<file path="config.mk">
export PLATFORM = ihp-sg13g2
export DESIGN_NAME = counter_scheduler
export DESIGN_NICKNAME = d
export VERILOG_FILES = /design/src/rtl/counter_scheduler_pkg.sv /design/src/rtl/counter_scheduler_up_counter.sv /design/src/rtl/counter_scheduler.sv
export SDC_FILE = /design/constraint.sdc
export NUM_CORES = 1
export LEC_CHECK = 0
export BUFFER_PORTS_ARGS = -buffer_cell sg13g2_buf_1
export CORE_AREA = 18 18 81 84
export CTS_CLUSTER_SIZE = 5
export DETAILED_ROUTE_END_ITERATION = 12
export DIE_AREA = 0 0 99 102
export MAX_ROUTING_LAYER = Metal4
export PLACE_DENSITY = 0.56
export REMOVE_ABC_BUFFERS = 1
export SETUP_SLACK_MARGIN = 0.5
export SLEW_MARGIN = 0
export SYNTH_ARGS = -nofsm -noshare
export SYNTH_HDL_FRONTEND = slang
export SYNTH_SLANG_ARGS = --single-unit
</file>
<file path="constraint.sdc">
create_clock -name clk -period 0.9 [get_ports clk]
set_input_delay 0.18 -clock clk [delete_from_list [all_inputs] [get_ports clk]]
set_output_delay 0.18 -clock clk [all_outputs]
set_load 0.01 [all_outputs]
</file>
<file path="src/rtl/counter_scheduler_pkg.sv">
// Shared types and constants for the two-requester counter scheduler.
package counter_scheduler_pkg;

  localparam int DEFAULT_WIDTH = 4;

  // IDLE | waiting for a request, counter cleared, no owner
  // RUN  | owner granted, counter advancing while en is high
  // DONE | terminal count reached, one-cycle completion pulse
  typedef enum logic [1:0] {
    IDLE = 2'd0,
    RUN  = 2'd1,
    DONE = 2'd2
  } state_t;

  // Round-robin pick between two requesters. ptr names the last-served
  // requester, so on a tie the other one wins. A lone request always wins.
  function automatic logic rr_pick(input logic [1:0] req, input logic ptr);
    logic winner;
    if (req == 2'b11) winner = ~ptr;
    else              winner = req[1];
    return winner;
  endfunction

endpackage

</file>
<file path="src/rtl/counter_scheduler_up_counter.sv">
// Shared up-counter datapath: synchronous clear has priority over enable.
module up_counter
  import counter_scheduler_pkg::*;
#(
  parameter int WIDTH = DEFAULT_WIDTH
) (
  input  logic             clk,
  input  logic             reset,
  input  logic             clear,
  input  logic             en,
  output logic [WIDTH-1:0] q
);

  // Counter register: clear wins, otherwise step by one when enabled.
  always_ff @(posedge clk or posedge reset) begin
    if (reset)      q <= '0;
    else if (clear) q <= '0;
    else if (en)    q <= q + WIDTH'(1);
  end

endmodule

</file>
<file path="src/rtl/counter_scheduler.sv">
// Two-requester round-robin scheduler owning one shared up-counter.
// The winner's terminal count is latched at grant, so later changes to
// len0/len1 do not disturb a run in progress.
module counter_scheduler
  import counter_scheduler_pkg::*;
#(
  parameter int WIDTH = DEFAULT_WIDTH
) (
  input  logic             clk,
  input  logic             reset,
  input  logic [1:0]       req,
  input  logic [WIDTH-1:0] len0,
  input  logic [WIDTH-1:0] len1,
  input  logic             en,
  output logic [1:0]       gnt,
  output logic [WIDTH-1:0] q,
  output logic             busy,
  output logic             done
);

  state_t           state, state_nxt;
  logic [1:0]       gnt_r, gnt_nxt;
  logic [WIDTH-1:0] len_r, len_nxt;
  logic             ptr, ptr_nxt;
  logic             owner;
  logic             winner;
  logic             cnt_clear;
  logic             cnt_en;

  // gnt is one-hot, so its upper bit is the owner's index.
  assign owner = gnt_r[1];

  up_counter #(.WIDTH(WIDTH)) u_cnt (
    .clk   (clk),
    .reset (reset),
    .clear (cnt_clear),
    .en    (cnt_en),
    .q     (q)
  );

  // Control registers; pointer resets to 1 so requester 0 wins the first tie.
  always_ff @(posedge clk or posedge reset) begin
    if (reset) begin
      state <= IDLE;
      gnt_r <= 2'b00;
      len_r <= '0;
      ptr   <= 1'b1;
    end else begin
      state <= state_nxt;
      gnt_r <= gnt_nxt;
      len_r <= len_nxt;
      ptr   <= ptr_nxt;
    end
  end

  // Next-state, arbitration and counter control.
  always_comb begin
    state_nxt = state;
    gnt_nxt   = gnt_r;
    len_nxt   = len_r;
    ptr_nxt   = ptr;
    cnt_clear = 1'b0;
    cnt_en    = 1'b0;
    winner    = rr_pick(req, ptr);

    case (state)
      IDLE: begin
        if (|req) begin
          gnt_nxt   = winner ? 2'b10 : 2'b01;
          len_nxt   = winner ? len1 : len0;
          cnt_clear = 1'b1;
          state_nxt = RUN;
        end
      end

      RUN: begin
        // Owner withdrawing its request aborts silently; it still counts
        // as served for round-robin purposes.
        if (!req[owner]) begin
          gnt_nxt   = 2'b00;
          cnt_clear = 1'b1;
          ptr_nxt   = owner;
          state_nxt = IDLE;
        end else if (en) begin
          if (q == len_r) state_nxt = DONE;
          else            cnt_en    = 1'b1;
        end
      end

      DONE: begin
        // Always return through IDLE so there is no back-to-back grant.
        gnt_nxt   = 2'b00;
        cnt_clear = 1'b1;
        ptr_nxt   = owner;
        state_nxt = IDLE;
      end

      default: begin
        gnt_nxt   = 2'b00;
        cnt_clear = 1'b1;
        state_nxt = IDLE;
      end
    endcase
  end

  assign gnt  = gnt_r;
  assign busy = (state != IDLE);
  assign done = (state == DONE);

endmodule

</file>
==> impl_metrics.toml <==
[detailed_routing]
drtIter0Drc = 18
wl_per_cell_um = 22.08
vias = 676
metal3_length_mm = 1.120
first_pass_iters = 4
wirelength_mm = 2.782
via_per_inst = 5.365
routedLengthmetal2_mm = 1.635
ant_nets = 0
wl_metal4_um = 26
post-route-drc-count = 0

[hold_path]
hp-class = "input pin to flip-flop"

[synth]
yosysSeqAreaShare_pct = 48.75
synth_ff_type = "dfrbpq_1"
avgSynthCellArea_um2 = 18.14
synth_area_leaders = "dfrbpq_1, mux2_1, o21ai_1, xor2_1, or4_2"
ys.warnings.count = 1
synth_cell_types = 19
syn_area_mm2 = 0.001306
yosys.area.top_type = "dfrbpq_1"
synthCells = 72
synth_top_area_share_pct = 48.75
ys_seq_elements = 13

[pwr]
totalPowerFinal_mw = 2.373
p_sw_mw = 0.6118
pwr-share-clk_pct = 7.9
pwr-share-comb_pct = 43.9
intPower_mw = 1.761
swShare_pct = 25.79
p_seq_share_pct = 48.2
ir_worst_vdd_v = 0.006619
p_leak_nw = 142.0
powerDensity_mw_per_mm2 = 1230

[layout]
area_growth_pct = 47.64
antenna_cells = 0
instances_no_fill = 126
final_common_cell = "buf_1"
final_cell_mix = "buf_1, buf_2, mux2_1, buf_8"
drive_above_1_share_pct = 34.92
stdcell_area_mm2 = 0.001929
nets = 140
fin_util_pct = 48.10

[sta]
fmax_mhz = 1037
finalHoldViolations = 0
setup_violations = 6
rsz0062_at_grt = "yes"
skew_ns = 0.007043
slew-limit-headroom_pct = 92.35
drv_fanout = 0
setup-tns-final_ns = -0.2997
period_minus_slack_ns = 0.9640
worst_pin_slew_ns = 0.1919
hold_slack_ns = 0.2018
period_share_pct = 107.1
slew_viol_final = 0
fin_ws_ns = -0.06396

[clock_network]
cts_made_buffers = 3
htreeDepth = 1
clock-sinks = 13
clk_pin_slew_worst_paths_ns = 0.08
cts_tree = "built"
ctsHoldBuffers = 0
root_buffer = "buf_2"
clock_path_buffers = 2
clk_latency_ns = 0.17

[outcome]
status = "finished with violations"
failed_checks = "setup timing"

[floorplan]
coreArea_mm2 = 0.004010
dieWidth_um = 99
design.die.area_mm2 = 0.01010
start_util_pct = 32.58
num_rows = 17
ios = 21
tapcell.inserted = 0
dieHeight_um = 102

[critical_path]
cp_data_required_time_ns = 0.95
slowest_delay_ns = 0.24
arrival_ns = 1.01
worstSetupEndpointType = "flip-flop"
critPathSlowestCell = "or4_2"
start_kind = "flip-flop"
cp_num_buf_inv = 0
critPathMaxFanout = 4
crit_chain = "mux2_1, nand3_1, or4_2, o21ai_1"
cp_top_family = "simple AND/OR/NAND/NOR gates"
crit_type = "flip-flop to flip-flop"
r2r_setup_slack_ns = -0.06

[grt]
grt_pass1_vias = 730
track_usage_pct = 5.774
antenna_found_initial = 0
grt_max_degree = 9
grt_first_pass_wirelength_mm = 4.514
grt-ovfl-total = 0

[placed_design]
place_area_mm2 = 0.001635
place.gp.congestion = 0.6291
io_buffers = 20
dp_hpwl_mm = 2.140
pre_cts_ws_ns = -0.06923
dp_cells = 112

[flow_run]
cap_violations = 0
power groups by stage:
stage	Combinational, mW	Clock, mW	Sequential (mW)
after floorplan	0.407	0	1.15
after global placement	0.729	0	1.13
after detailed placement	0.744	0	1.13
after CTS	0.840	0.193	1.12
after global routing	1.13	0.221	1.16
final	1.04	0.187	1.14
routing by layer:
layer	up-vias	GRT usage, %	share of wire (%)
Metal5	-	-	0
Metal1	371	-	-
Metal2	295	10.44	59
Metal4	0	0	0.93
Metal3	10	6.652	40
state kept, by name, summed over array words and instances (netlist names):
signal	cells
state	2
gnt	2
len_r	4
ptr	1
u_cnt.q	4
path summary, 6_finish.rpt:
| kind | from | endpoint | depth (start not counted) |
|---|---|---|---|
| min | en | state[1] | 2 |
| min in group asynchronous | reset | len_r[3] | 2 |
| max | gnt[1] | u_cnt.q[2] | 4 |
| min reg2reg | ptr | ptr | 1 |
| max reg2reg | gnt[1] | u_cnt.q[2] | 4 |
| max in group asynchronous | reset | ptr | 3 |
area by class of cell:
| type | instances | area (um2) |
|---|---|---|
| multi-input combinational | 51 | 645.9 |
| clock inverter | 1 | 5.443 |
| clock buffer | 3 | 27.22 |
| fill | 248 | 2081 |
| timing repair buffer | 52 | 560.7 |
| inverter | 6 | 39.92 |
| sequential | 13 | 649.6 |
Yosys cell counts, drive strengths merged (2+ instances only):
master  instances
nor4            2
nor3            3
inv             6
or2             2
a21o            3
xor2            4
a21oi           3
nand2           6
dfrbpq         13
buf             2
mux2           10
or4             3
o21ai           7
nor2b           2
nand3           3
cell families after synthesis:
group           after synthesis  share of synthesized area (%)
mux                          10                          13.89
compound gates               13                          9.861
buf+inv                       8                          3.611
xor+xnor                      4                          4.444
flops                        13                          48.75
simple gates                 24                          19.44
timing repair:
item                       4_1_cts  5_1_grt
setup endpoints to repair       31       21
setup buffers                    4        6
gates resized for setup         19       21
pin swaps                        4        8
hold endpoints to repair         0        0
No activity file was read; power rests on OpenSTA's default activity.
